==> config.mk <==
export PLATFORM = asap7
export DESIGN_NAME = switch_debounce
export DESIGN_NICKNAME = d
export VERILOG_FILES = /design/src/rtl/switch_pkg.sv /design/src/rtl/debounce_channel.sv /design/src/rtl/switch_debounce.sv
export SDC_FILE = /design/constraint.sdc
export NUM_CORES = 1
export LEC_CHECK = 0
export BUFFER_PORTS_ARGS = -buffer_cell BUFx2_ASAP7_75t_R
export CORE_UTILIZATION = 50
export CORNER = BC
export CTS_CLUSTER_SIZE = 24
export DETAILED_ROUTE_END_ITERATION = 6
export HOLD_SLACK_MARGIN = 12.0
export PLACE_DENSITY = 0.77
export SYNTH_ARGS = -nofsm -noshare
export SYNTH_HDL_FRONTEND = slang
export SYNTH_HIERARCHICAL = 1
export SYNTH_MINIMUM_KEEP_SIZE = 0
export SYNTH_SLANG_ARGS = --single-unit
==> constraint.sdc <==
# times in ps, capacitances in fF
create_clock -name i_Clk -period 240 [get_ports i_Clk]
set_clock_uncertainty 10 [all_clocks]
set_input_delay 48 -clock i_Clk [delete_from_list [all_inputs] [get_ports i_Clk]]
set_output_delay 48 -clock i_Clk [all_outputs]
set_load 3 [all_outputs]
==> src/rtl/switch_pkg.sv <==
// Shared types and constants for the two-channel switch debouncer.
package switch_pkg;

   // Default qualification time: 10 ms at 25 MHz.
   localparam int unsigned DEFAULT_DEBOUNCE_LIMIT = 250000;

   // Per-channel FSM: IDLE when sync matches output, QUALIFY while counting a change.
   typedef enum logic {
      IDLE    = 1'b0,
      QUALIFY = 1'b1
   } deb_state_t;

endpackage : switch_pkg

==> src/rtl/debounce_channel.sv <==
// One debounce channel: 2-flop synchronizer, qualify FSM with saturating
// counter, and optional registered edge pulses (SWITCH_DEBOUNCE_EDGE_EN).
module debounce_channel
   import switch_pkg::*;
#(
   parameter int unsigned DEBOUNCE_LIMIT = DEFAULT_DEBOUNCE_LIMIT
) (
   input  logic i_Clk,
   input  logic i_Rst_n,
   input  logic i_Switch,
`ifdef SWITCH_DEBOUNCE_EDGE_EN
   output logic o_Rise,
   output logic o_Fall,
`endif
   output logic o_Switch
);

   localparam int unsigned         CNT_W    = $clog2(DEBOUNCE_LIMIT);
   localparam logic [CNT_W-1:0]    CNT_LAST = CNT_W'(DEBOUNCE_LIMIT - 1);

   logic             meta;
   logic             sync;
   deb_state_t       state, state_nxt;
   logic [CNT_W-1:0] cnt, cnt_nxt;
   logic             out_nxt;

   // Two-flop synchronizer for the asynchronous pad level.
   always_ff @(posedge i_Clk or negedge i_Rst_n) begin
      if (!i_Rst_n) begin
         meta <= 1'b0;
         sync <= 1'b0;
      end else begin
         meta <= i_Switch;
         sync <= meta;
      end
   end

   // State, counter and debounced level registers.
   always_ff @(posedge i_Clk or negedge i_Rst_n) begin
      if (!i_Rst_n) begin
         state    <= IDLE;
         cnt      <= '0;
         o_Switch <= 1'b0;
      end else begin
         state    <= state_nxt;
         cnt      <= cnt_nxt;
         o_Switch <= out_nxt;
      end
   end

   // Next-state logic: count consecutive differing samples, flip at the limit.
   always_comb begin
      state_nxt = state;
      cnt_nxt   = cnt;
      out_nxt   = o_Switch;
      case (state)
         IDLE: begin
            if (sync != o_Switch) begin
               state_nxt = QUALIFY;
               cnt_nxt   = CNT_W'(1);
            end
         end
         QUALIFY: begin
            if (sync == o_Switch) begin
               state_nxt = IDLE;
               cnt_nxt   = '0;
            end else if (cnt == CNT_LAST) begin
               state_nxt = IDLE;
               cnt_nxt   = '0;
               out_nxt   = ~o_Switch;
            end else begin
               cnt_nxt   = cnt + CNT_W'(1);
            end
         end
      endcase
   end

`ifdef SWITCH_DEBOUNCE_EDGE_EN
   // One-cycle pulses registered on the same edge the level flips.
   always_ff @(posedge i_Clk or negedge i_Rst_n) begin
      if (!i_Rst_n) begin
         o_Rise <= 1'b0;
         o_Fall <= 1'b0;
      end else begin
         o_Rise <= out_nxt & ~o_Switch;
         o_Fall <= ~out_nxt & o_Switch;
      end
   end
`endif

endmodule : debounce_channel

==> src/rtl/switch_debounce.sv <==
// Two independent switch debouncers. Define SWITCH_DEBOUNCE_EDGE_EN to add
// registered rise/fall pulse outputs per channel.
module switch_debounce
   import switch_pkg::*;
#(
   parameter int unsigned DEBOUNCE_LIMIT = DEFAULT_DEBOUNCE_LIMIT
) (
   input  logic i_Clk,
   input  logic i_Rst_n,
   input  logic i_Switch_1,
   input  logic i_Switch_2,
`ifdef SWITCH_DEBOUNCE_EDGE_EN
   output logic o_Rise_1,
   output logic o_Fall_1,
   output logic o_Rise_2,
   output logic o_Fall_2,
`endif
   output logic o_Switch_1,
   output logic o_Switch_2
);

   // Channel 1.
   debounce_channel #(
      .DEBOUNCE_LIMIT (DEBOUNCE_LIMIT)
   ) u_ch1 (
      .i_Clk    (i_Clk),
      .i_Rst_n  (i_Rst_n),
      .i_Switch (i_Switch_1),
`ifdef SWITCH_DEBOUNCE_EDGE_EN
      .o_Rise   (o_Rise_1),
      .o_Fall   (o_Fall_1),
`endif
      .o_Switch (o_Switch_1)
   );

   // Channel 2.
   debounce_channel #(
      .DEBOUNCE_LIMIT (DEBOUNCE_LIMIT)
   ) u_ch2 (
      .i_Clk    (i_Clk),
      .i_Rst_n  (i_Rst_n),
      .i_Switch (i_Switch_2),
`ifdef SWITCH_DEBOUNCE_EDGE_EN
      .o_Rise   (o_Rise_2),
      .o_Fall   (o_Fall_2),
`endif
      .o_Switch (o_Switch_2)
   );

endmodule : switch_debounce

# == Word level (Yosys, flattened, before mapping) ==
# Index checks and enable logic that the tools add are counted.
# word_totals
regBits,44
wordCells,44
out_inout_bits,2
in_bits,4
# op_classes
eq_ne,8
n_reduce_logical,2
n_mux,16
n_addsub,2
bitwise_logic,6
# ops
cell,count
two-way mux 18 bit,6
case mux 18 bit (2 select lines),2
adder 18 x 1 -> 18 bit (second input constant),2
equality test 18 bit (second input constant),2
two-way mux 1 bit,6
NOT 1 bit,6
AND reduction 3 bit,2
!= test 2 x 1 -> 1 bit (second input constant),2
case mux 1 bit (2 select lines),2
equality test 1 bit,2
!= test 1 bit,2

# == Depth between registers and ports, before layout ==
# Gate-level depths: netlist (run 1).
# logic_depth
depth_word,4
ltp_mapped,7
depth_no_buf,5

# == Hierarchy ==
# The synthesis (run 1) kept the hierarchy.
# by_module_without_submodules
mod,seq_area_each_um2,cells_each,area_each_um2,instances
debounce_channel,8.340,141,19.581,2

# == Worst setup path after synthesis (run 1) ==
# No wires, ideal clock.
# synth_timing
path_type,register -> register
from,reg u_ch1.cnt[4]
to,reg u_ch1.cnt[16]
path_buffers,1
period_less_slack_ps,215.1
setup_slack_ps,24.9
stages_incl_launch_ff,7
setup_time_ps,14.8
t_arrival_ps,190.3
required_time_ps,215.2
cell_sequence,DFFASRHQNx1 -> OR4x1 -> OR3x2 -> BUFx6f -> OR4x1 -> NAND2x1 -> OA211x2
# synth_via
elab_chain_cells,4
word_cells_on_any_way,5
classes_between,add/sub: 1; eq/ne: 1; mux: 3
# synth_lines
element,line,source
start: declaration,debounce_channel.sv:24,"logic [CNT_W-1:0] cnt, cnt_nxt;"
start signal: assignment,debounce_channel.sv:46,cnt <= cnt_nxt;
adder 18 x 1 -> 18 bit or equality test 18 bit (tied branches),"debounce_channel.sv:72, debounce_channel.sv:67",
two-way mux 18 bit *,debounce_channel.sv:67,end else if (cnt == CNT_LAST) begin
two-way mux 18 bit *,debounce_channel.sv:64,if (sync == o_Switch) begin
case mux 18 bit (2 select lines) *,debounce_channel.sv:56,case (state)
# Every way passes the cells marked *; elsewhere a longest branch is shown, timed or not.
# A chain may end at the register's enable or synchronous reset.

# == Worst setup path after layout (run 1) ==
# layout_timing
from,reg u_ch2.cnt[8]
to,reg u_ch2.cnt[12]
# layout_via
elab_chain_cells,4
word_cells_on_any_way,5
classes_between,add/sub: 1; eq/ne: 1; mux: 3
# layout_lines
element,line
start: declaration,debounce_channel.sv:24
start signal: assignment,debounce_channel.sv:46
adder 18 x 1 -> 18 bit or equality test 18 bit (tied branches),"debounce_channel.sv:72, debounce_channel.sv:67"
two-way mux 18 bit *,debounce_channel.sv:67
two-way mux 18 bit *,debounce_channel.sv:64
case mux 18 bit (2 select lines) *,debounce_channel.sv:56
# Marks and branches as above.

==> results.py, run 1 <==
metrics = {
    "synthesis": {
        "netlist_area_um2": 39.16,
        "ys_seq_area_share_pct": 42.59,
        "avgSynthCellArea_um2": 0.1389,
        "postSynthCellCount": 282,
        "synth_cell_type_count": 33,
        "synth-seq-cells": 44,
        "yosysWarnings": 34,
    },
    "route": {
        "wl_m3_um": 341,
        "drt_iter0_markers": 88,
        "route.m4.wl_um": 64,
        "wl_um": 663,
        "drc_errors": 0,
        "firstDrtPassIters": 4,
        "via_per_inst": 6.936,
        "wl_m2_um": 249,
        "vias": 2802,
        "ant_nets": 0,
        "routedWlPerCell_um": 1.641,
    },
    "die": {
        "rows": 32,
        "die-area_um2": 117.7,
        "die_h_um": 10.85,
        "ios": 6,
        "die_w_um": 10.85,
        "start_util_pct": 51.50,
        "coreArea_um2": 76.05,
    },
    "global_routing": {
        "grt_overflow": 0,
        "grt_pass1_vias": 2563,
        "track_usage_pct": 6.874,
        "grt_pass1_wl_um": 1106,
        "grt_max_degree": 45,
    },
    "worst_setup_path": {
        "cp_max_fo": 9,
        "startpoint_type": "flop",
        "worst_setup_path_end_kind": "flop",
        "cp.arrival_ps": 255,
        "max_stage_delay_ps": 69,
        "cp_common_cell": "OR5x1",
        "critPathKind": "reg2reg",
        "crit_path_cell_trace": "INVx4, OR5x1, OR5x1, AND2x4, OA211x2",
        "cp_slowest_cell": "DFFASRHQNx1",
        "worstPathRequired_ps": 269,
    },
    "sta": {
        "max_freq_ghz": 4.429,
        "hold_viol": 0,
        "relSlewSlack_pct": 54.94,
        "min_period_over_period_pct": 94.08,
        "rsz0062_at_grt": "false",
        "tns_ps": 0,
        "final-max-slew-violation-count": 0,
        "hold_ws_ps": 15.28,
        "worst_pin_slew_ps": 144.2,
        "period_needed_ps": 225.8,
        "setup_viol": 0,
    },
    "clocking": {
        "path_clk_slew_ps": 33,
        "cts_setup_buffers": 0,
        "clockBufferDepth": 2,
        "post_cts_resized": 0,
        "cts-root-buf": "BUFx2",
        "cts-htree-levels": 2,
        "clock-sinks": 44,
        "tritoncts": "built",
        "clkLatencyLatePin_ps": 42,
        "numCtsBuffers": 5,
        "holdBufCountCts": 4,
    },
    "finish": {
        "final_cell_mix": "44 x DFFASRHQNx1, 44 x TIEHIx1, 36 x INVx1",
        "fin_area_um2": 43.73,
        "num-nets-final": 343,
        "final_cells": 404,
        "n_fill_cell": 390,
        "drive_above_1_share_pct": 25.88,
        "largestRegisters": "u_ch1/cnt x18, u_ch2/cnt x18",
        "final_util_pct": 57.50,
        "antenna_cells": 0,
        "area.growth.synth_to_final_pct": 11.65,
    },
    "pwr": {
        "leakagePower_nw": 21.75,
        "p_per_area_nw_per_um2": 8312,
        "vdd_drop_max_uv": 2477,
    },
    "placed_design": {
        "dp_cells": 392,
        "globalplace.congestion": 0.5376,
        "hpwlAfterDp_um": 482.5,
        "io_buffers": 5,
        "placed_area_um2": 42.79,
    },
    "run": {
        "maxCapViolations": 0,
    },
    "worst_hold_path": {
        "worstHoldPathType": "in2reg",
    },
    "run_status": {
        "status": "finished clean",
    },
}
-- power breakdown --
| part | leakage, nW | switching (mW) | internal (mW) |
|---|---|---|---|
| clock network | 0.429 | 0.101 | 0.0383 |
| logic | 16.8 | 0.0324 | 0.0146 |
| registers | 4.53 | 0.00752 | 0.170 |
| total | 21.8 | 0.141 | 0.222 |
-- per-stage QoR --
stage               setup slack [ps]  power [mW]
detailed placement             19.96      0.2277
global route                   9.223      0.3739
CTS                            16.13      0.3649
global placement               22.26      0.2269
floorplan                      24.91      0.2199
finish                         14.21      0.3634
-- cells in the mapped netlist --
cell type / count / area share [%]
NOR3x1: 2 / 0.82
AND2x4: 2 / 0.74
OAI22x1: 4 / 1.5
AND2x2: 4 / 0.89
AO21x1: 16 / 3.6
INVx2: 2 / 0.30
OR2x2: 6 / 1.3
NAND2x1: 8 / 1.8
AND3x1: 14 / 3.1
TIEHIx1: 2 / 0.22
INVx1: 36 / 4.0
AND5x1: 2 / 0.60
OR5x1: 10 / 3.0
BUFx4f: 2 / 0.60
OA31x2: 2 / 1.1
XNOR2x2: 4 / 1.6
OR3x1: 24 / 5.4
OR3x4: 2 / 0.67
OR4x1: 12 / 3.1
DFFASRHQNx1: 44 / 43
OR4x2: 2 / 0.60
AO32x1: 6 / 1.8
AOI21x1: 6 / 1.8
OA21x2: 8 / 2.1
BUFx2: 4 / 0.74
XOR2x2: 2 / 0.82
OA211x2: 12 / 3.6
INVx4: 2 / 0.45
AO221x2: 4 / 1.6
OR3x2: 4 / 1.0
BUFx6f: 6 / 2.2
BUFx3: 4 / 0.89
NOR2x1: 24 / 5.4
-- worst paths after layout --
check | startpoint | end | slack [ps] | depth (start not counted)
max reg2reg | u_ch2/cnt[8] | u_ch2/cnt[12] | 14 | 5
min in group asynchronous | i_Rst_n | u_ch1/cnt[14] | 18 | 1
min reg2reg | u_ch2/meta | u_ch2/sync | 20 | 1
max | u_ch2/cnt[8] | u_ch2/cnt[12] | 14 | 5
max in group asynchronous | i_Rst_n | u_ch2/cnt[1] | 170 | 1
min | i_Switch_2 | u_ch2/meta | 15 | 3
-- final cells by class --
type	count	area [um2]	area share, %
tie cells	44	1.925	4.401
well taps	64	1.866	4.268
clock inverters	3	0.2770	0.6335
multi-input cells	180	18.78	42.95
repair buffers	24	1.968	4.502
inverters	40	1.866	4.268
clock buffers	5	0.3645	0.8336
flip-flops and latches	44	16.68	38.15
-- kinds of logic (layout without fill, tap and decap cells) --
logic type	Yosys count	in the layout	synth area share [%]
AOI/OAI and AO/OA	58	58	17.05
buffers and inverters	56	72	9.233
DFF	44	44	42.59
and+or+nand+nor	116	116	28.44
xor gates and xnor gates	6	6	2.457
other	2	44	0.2234
-- metal layers --
metal	vias up	share of wire (%)	track usage (%)
M3	169	51	14.22
M6	0	0	0
M2	1562	38	16.02
M4	8	9.7	1.605
M1	1063	-	-
M5	0	1.1	1.493
M7	-	0	0
-- worst max-delay path, delay by kind of cell, from the launching register on --
family                 cells  cell delay (ps)
AO/OA/AOI/OAI              1               23
buffers and inverters      1                9
flip-flops                 1               69
AND/OR/NAND/NOR            3              110
Note: power is estimated with default switching activity, not from simulation.
==> run 2: changes to the inputs <==
Settings changed: CTS_BUF_LIST set to BUFx16f_ASAP7_75t_R.
==> run 2 against run 1 <==
Compared with the run above: final cell count shrank 0.50%; count of clock-buffer cells in the layout unchanged; sequential cell count is the same; register-to-register slack gained 2 ps; largest cell class unchanged.
==> results.py, run 2 (synthesis results as in run 1) <==
metrics = {
    "run": {
        "maxCapViolations": 0,
    },
    "worst_setup_path": {
        "critPathKind": "reg2reg",
        "startpoint_type": "flop",
        "cp_max_fo": 9,
        "worst_setup_path_end_kind": "flop",
        "worstPathRequired_ps": 258,
        "cp.arrival_ps": 242,
    },
    "sta": {
        "hold_viol": 0,
        "setup_viol": 0,
        "worst_pin_slew_ps": 145.8,
        "max_freq_ghz": 4.465,
        "period_needed_ps": 223.9,
        "relSlewSlack_pct": 54.43,
        "rsz0062_at_grt": "false",
        "hold_ws_ps": 16.54,
        "tns_ps": 0,
        "final-max-slew-violation-count": 0,
        "fin_ws_ps": 16.05,
        "min_period_over_period_pct": 93.31,
    },
    "clocking": {
        "cts-root-buf": "BUFx16f",
        "clockBufferDepth": 2,
        "cts_setup_buffers": 0,
        "cts-htree-levels": 2,
        "clock-sinks": 44,
        "clkLatencyLatePin_ps": 33,
        "tritoncts": "built",
        "path_clk_slew_ps": 10,
        "numCtsBuffers": 5,
    },
    "placed_design": {
        "hpwlAfterDp_um": 482.5,
        "dp_worst_setup_slack_ps": 19.96,
        "io_buffers": 5,
        "placed_area_um2": 42.79,
        "globalplace.congestion": 0.5376,
    },
    "die": {
        "die_w_um": 10.85,
        "start_util_pct": 51.50,
        "die_h_um": 10.85,
        "ios": 6,
        "coreArea_um2": 76.05,
        "die-area_um2": 117.7,
        "rows": 32,
    },
    "pwr": {
        "finalPower_mw": 0.5458,
        "p_switching_mw": 0.1621,
        "p_int_mw": 0.3838,
        "p_per_area_nw_per_um2": 12180,
        "switching_share_pct": 29.69,
        "vdd_drop_max_uv": 5500,
        "leakagePower_nw": 23.08,
        "p_comb_share_pct": 8.6,
        "power_frac_seq_pct": 32.9,
        "p_clk_share_pct": 58.6,
    },
    "finish": {
        "num-nets-final": 341,
        "antenna_cells": 0,
        "largestRegisters": "u_ch1/cnt x18, u_ch2/cnt x18",
        "fin_area_um2": 44.82,
        "final_cell_mix": "44 x DFFASRHQNx1, 44 x TIEHIx1, 36 x INVx1",
        "drive_above_1_share_pct": 25.44,
        "area.growth.synth_to_final_pct": 14.44,
    },
    "route": {
        "drc_errors": 0,
        "wl_m2_um": 249,
        "wl_um": 671,
        "via_per_inst": 7.174,
        "ant_nets": 0,
        "firstDrtPassIters": 3,
        "wl_m3_um": 340,
        "routedWlPerCell_um": 1.669,
        "drt_iter0_markers": 69,
        "vias": 2884,
        "route.m4.wl_um": 73,
    },
    "global_routing": {
        "grt_pass1_vias": 2564,
        "grt_pass1_wl_um": 1108,
        "grt_max_degree": 45,
        "grt_overflow": 0,
        "track_usage_pct": 6.927,
    },
    "worst_hold_path": {
        "worstHoldPathType": "in2reg",
    },
    "run_status": {
        "status": "finished clean",
    },
}
run 2: cell types whose count changed in the layout (fill, tap and decap cells not counted), sizes merged:
cell	previous run	this run
BUF	29	27
run 2: power groups by stage:
stage	registers, mW	logic (mW)	clock network [mW]
6_report	0.179	0.0468	0.320
5_1_grt	0.179	0.0491	0.328
4_1_cts	0.179	0.0460	0.322
3_5_place_dp	0.182	0.0452	0
3_3_place_gp	0.182	0.0447	0
2_1_floorplan	0.180	0.0398	0
run 2: metal layers:
metal	track usage, %	share of wire [%]	vias to the layer above
M1	-	-	1059
M5	1.493	1.2	0
M4	2.140	11	8
M3	14.25	51	202
M7	0	0	-
M2	15.77	37	1615
M6	0	0	0
run 2: area by class of cell:
class                   instances  area, um2
fillers                       384      31.23
tie cells                      44      1.925
clock inverters                 3     0.2770
inverters                      40      1.866
repair buffers                 22      1.823
flip-flops and latches         44      16.68
clock buffers                   5      1.604
well taps                      64      1.866
multi-input cells             180      18.78
run 2: worst paths after layout:
| check | slack (ps) | from | depth (start not counted) | end |
|---|---|---|---|---|
| hold reg to reg | 21 | u_ch2/meta | 1 | u_ch2/sync |
| min in group asynchronous | 33 | i_Rst_n | 1 | u_ch1/cnt[14] |
| setup reg to reg | 16 | u_ch2/cnt[8] | 5 | u_ch2/cnt[7] |
| max in group asynchronous | 157 | i_Rst_n | 1 | u_ch2/cnt[5] |
| setup / recovery | 16 | u_ch2/cnt[8] | 5 | u_ch2/cnt[7] |
| hold / removal | 17 | i_Switch_2 | 2 | u_ch2/meta |
run 2: what timing repair did:
action,CTS,global route
hold endpoints to repair,2,0
resized for setup,0,0
hold buffers,2,0
run 2: critical path: stages (launching register included):
cell and delay, ps:
DFFASRHQNx1 63, INVx4 9, OR5x1 33, OR5x1 50, AND2x4 27, AO221x2 24
run 2: per-stage QoR:
stage / cells / util (%)
floorplan: 324 / -
global placement: 392 / 56.27
detailed placement: 392 / 56.27
CTS: 402 / 58.93
global route: 402 / 58.93
finish: 402 / 58.93
==> run 3: changes to the inputs <==
Settings changed: CELL_PAD_IN_SITES_DETAIL_PLACEMENT set to 1, CELL_PAD_IN_SITES_GLOBAL_PLACEMENT set to 2, CORE_UTILIZATION 50 to 43, PLACE_DENSITY 0.77 to 0.9.
==> run 3 against run 2 <==
Compared with the run above: register-to-register slack worse by 4 ps; via count down 4.1%; first-iteration DRC count up 7.2%; critical path depth unchanged; combinational power up 1%; die area up 13%; setup slack worse by 4.1 ps; critical endpoint is now u_ch1/cnt[7]; largest cell class unchanged; highest routed layer unchanged.
==> results.py, run 3 (synthesis results as in run 1) <==
metrics = {
    "run_status": {
        "status": "finished clean",
    },
    "sta": {
        "hold_ws_ps": 16.35,
        "relSlewSlack_pct": 53.96,
        "hold_viol": 0,
        "setup_viol": 0,
        "rsz0062_at_grt": "false",
        "tns_ps": 0,
        "max_freq_ghz": 4.385,
        "worst_pin_slew_ps": 147.3,
        "min_period_over_period_pct": 95.01,
        "period_needed_ps": 228.0,
        "final-max-slew-violation-count": 0,
    },
    "route": {
        "vias": 2766,
        "via_per_inst": 6.813,
        "routedWlPerCell_um": 1.810,
        "drc_errors": 0,
        "wl_um": 735,
        "ant_nets": 0,
        "firstDrtPassIters": 4,
        "drt_iter0_markers": 74,
        "route.m4.wl_um": 52,
        "wl_m3_um": 360,
        "wl_m2_um": 313,
    },
    "worst_setup_path": {
        "startpoint_type": "flop",
        "r2r-end": "u_ch1/cnt[7]",
        "worst_setup_path_end_kind": "flop",
        "rrSetupSlack_ps": 12,
        "worstPathRequired_ps": 257,
        "cp_max_fo": 9,
        "r2r.worst_path.cells": 5,
        "cp.arrival_ps": 245,
        "timing.rr.start": "u_ch1/cnt[8]",
        "critPathKind": "reg2reg",
    },
    "pwr": {
        "p_per_area_nw_per_um2": 11920,
        "leakagePower_nw": 22.56,
        "vdd_drop_max_uv": 4884,
        "finalPower_mw": 0.5332,
    },
    "clocking": {
        "cts_setup_buffers": 0,
        "cts-htree-levels": 2,
        "clockBufferDepth": 2,
        "tritoncts": "built",
        "clock-sinks": 44,
        "clkLatencyLatePin_ps": 33,
        "cts-root-buf": "BUFx16f",
        "numCtsBuffers": 5,
        "path_clk_slew_ps": 11,
    },
    "placed_design": {
        "globalplace.congestion": 0.5617,
        "hpwlAfterDp_um": 515.5,
        "io_buffers": 5,
    },
    "die": {
        "die_w_um": 11.54,
        "rows": 35,
        "die-area_um2": 133.2,
        "start_util_pct": 43.60,
        "ios": 6,
        "coreArea_um2": 89.81,
        "die_h_um": 11.54,
    },
    "global_routing": {
        "grt_overflow": 0,
        "grtUsagem4_pct": 1.495,
        "grt_max_degree": 45,
        "track_usage_pct": 6.874,
        "grt_pass1_vias": 2527,
        "grt_util_m3_pct": 13.70,
        "grt_pass1_wl_um": 1204,
        "grt_busiest_layer": "M2",
        "grtUsagem2_pct": 16.97,
    },
    "finish": {
        "drive_above_1_share_pct": 24.70,
        "largestRegisters": "u_ch1/cnt x18, u_ch2/cnt x18",
        "regArea_um2": 16.68,
        "num-nets-final": 339,
        "antenna_cells": 0,
        "final_cell_mix": "44 x DFFASRHQNx1, 44 x TIEHIx1, 37 x INVx1",
        "n_fill_cell": 622,
        "area.growth.synth_to_final_pct": 14.18,
        "multiInputGateArea_um2": 18.78,
    },
    "worst_hold_path": {
        "holdPathEnd": "u_ch1/meta",
        "hold_depth": 2,
        "worstHoldPathType": "in2reg",
        "min-delay-start": "i_Switch_1",
    },
    "run": {
        "maxCapViolations": 0,
    },
}
==> run 3: area by class of cell <==
| cell class | count | share of cell area [%] |
|---|---|---|
| Inverter | 40 | 4.173 |
| Clock inverter | 3 | 0.3913 |
| Clock buffer | 5 | 3.587 |
| Multi-Input combinational cell | 180 | 42.00 |
| Tie cell | 44 | 4.304 |
| Timing Repair Buffer | 20 | 3.684 |
| Sequential cell | 44 | 37.30 |
| Tap cell | 70 | 4.565 |
==> run 3: layer usage <==
layer	up-vias	part of all wire, %
M7	-	0
M3	117	49
M4	6	7.1
M6	0	0
M2	1588	43
M1	1055	-
M5	0	1.1
==> run 3: repair_timing <==
| item | in CTS | in global routing |
|---|---|---|
| gates resized for setup | 0 | 0 |
| hold buffers | 2 | 0 |
| hold endpoints to repair | 2 | 0 |
==> run 3: worst max path at each step <==
stage                  from  slack, ps             to
4_1_cts        u_ch1/cnt[8]         12  u_ch1/cnt[14]
3_3_place_gp   u_ch1/cnt[8]         15  u_ch1/cnt[14]
3_5_place_dp   u_ch1/cnt[8]         15   u_ch1/cnt[7]
5_1_grt        u_ch1/cnt[8]          5   u_ch1/cnt[7]
2_1_floorplan  u_ch1/cnt[4]         25  u_ch1/cnt[16]
6_report       u_ch1/cnt[8]         12   u_ch1/cnt[7]
==> run 3: worst max-delay path, cell delays in order, from the launching register on <==
cell         delay (ps)
DFFASRHQNx1          64
INVx4                10
OR5x1                33
OR5x1                51
AND2x4               28
AO221x2              25
==> run 3: power breakdown <==
part	switching [mW]	total [mW]	internal, mW
Combinational	0.0330	0.0474	0.0144
Sequential	0.00766	0.179	0.172
Clock	0.112	0.306	0.194
==> run 3: per-stage QoR <==
step | cell area (um2) | cells | utilization [%] | setup slack [ps]
floorplan | 41.00 | 324 | - | 24.91
global placement | 42.79 | 396 | 47.65 | 14.84
detailed placement | 42.79 | 396 | 47.65 | 14.57
CTS | 44.72 | 406 | 49.79 | 12.49
global route | 44.72 | 406 | 49.79 | 5.032
finish | 44.72 | 406 | 49.79 | 11.97
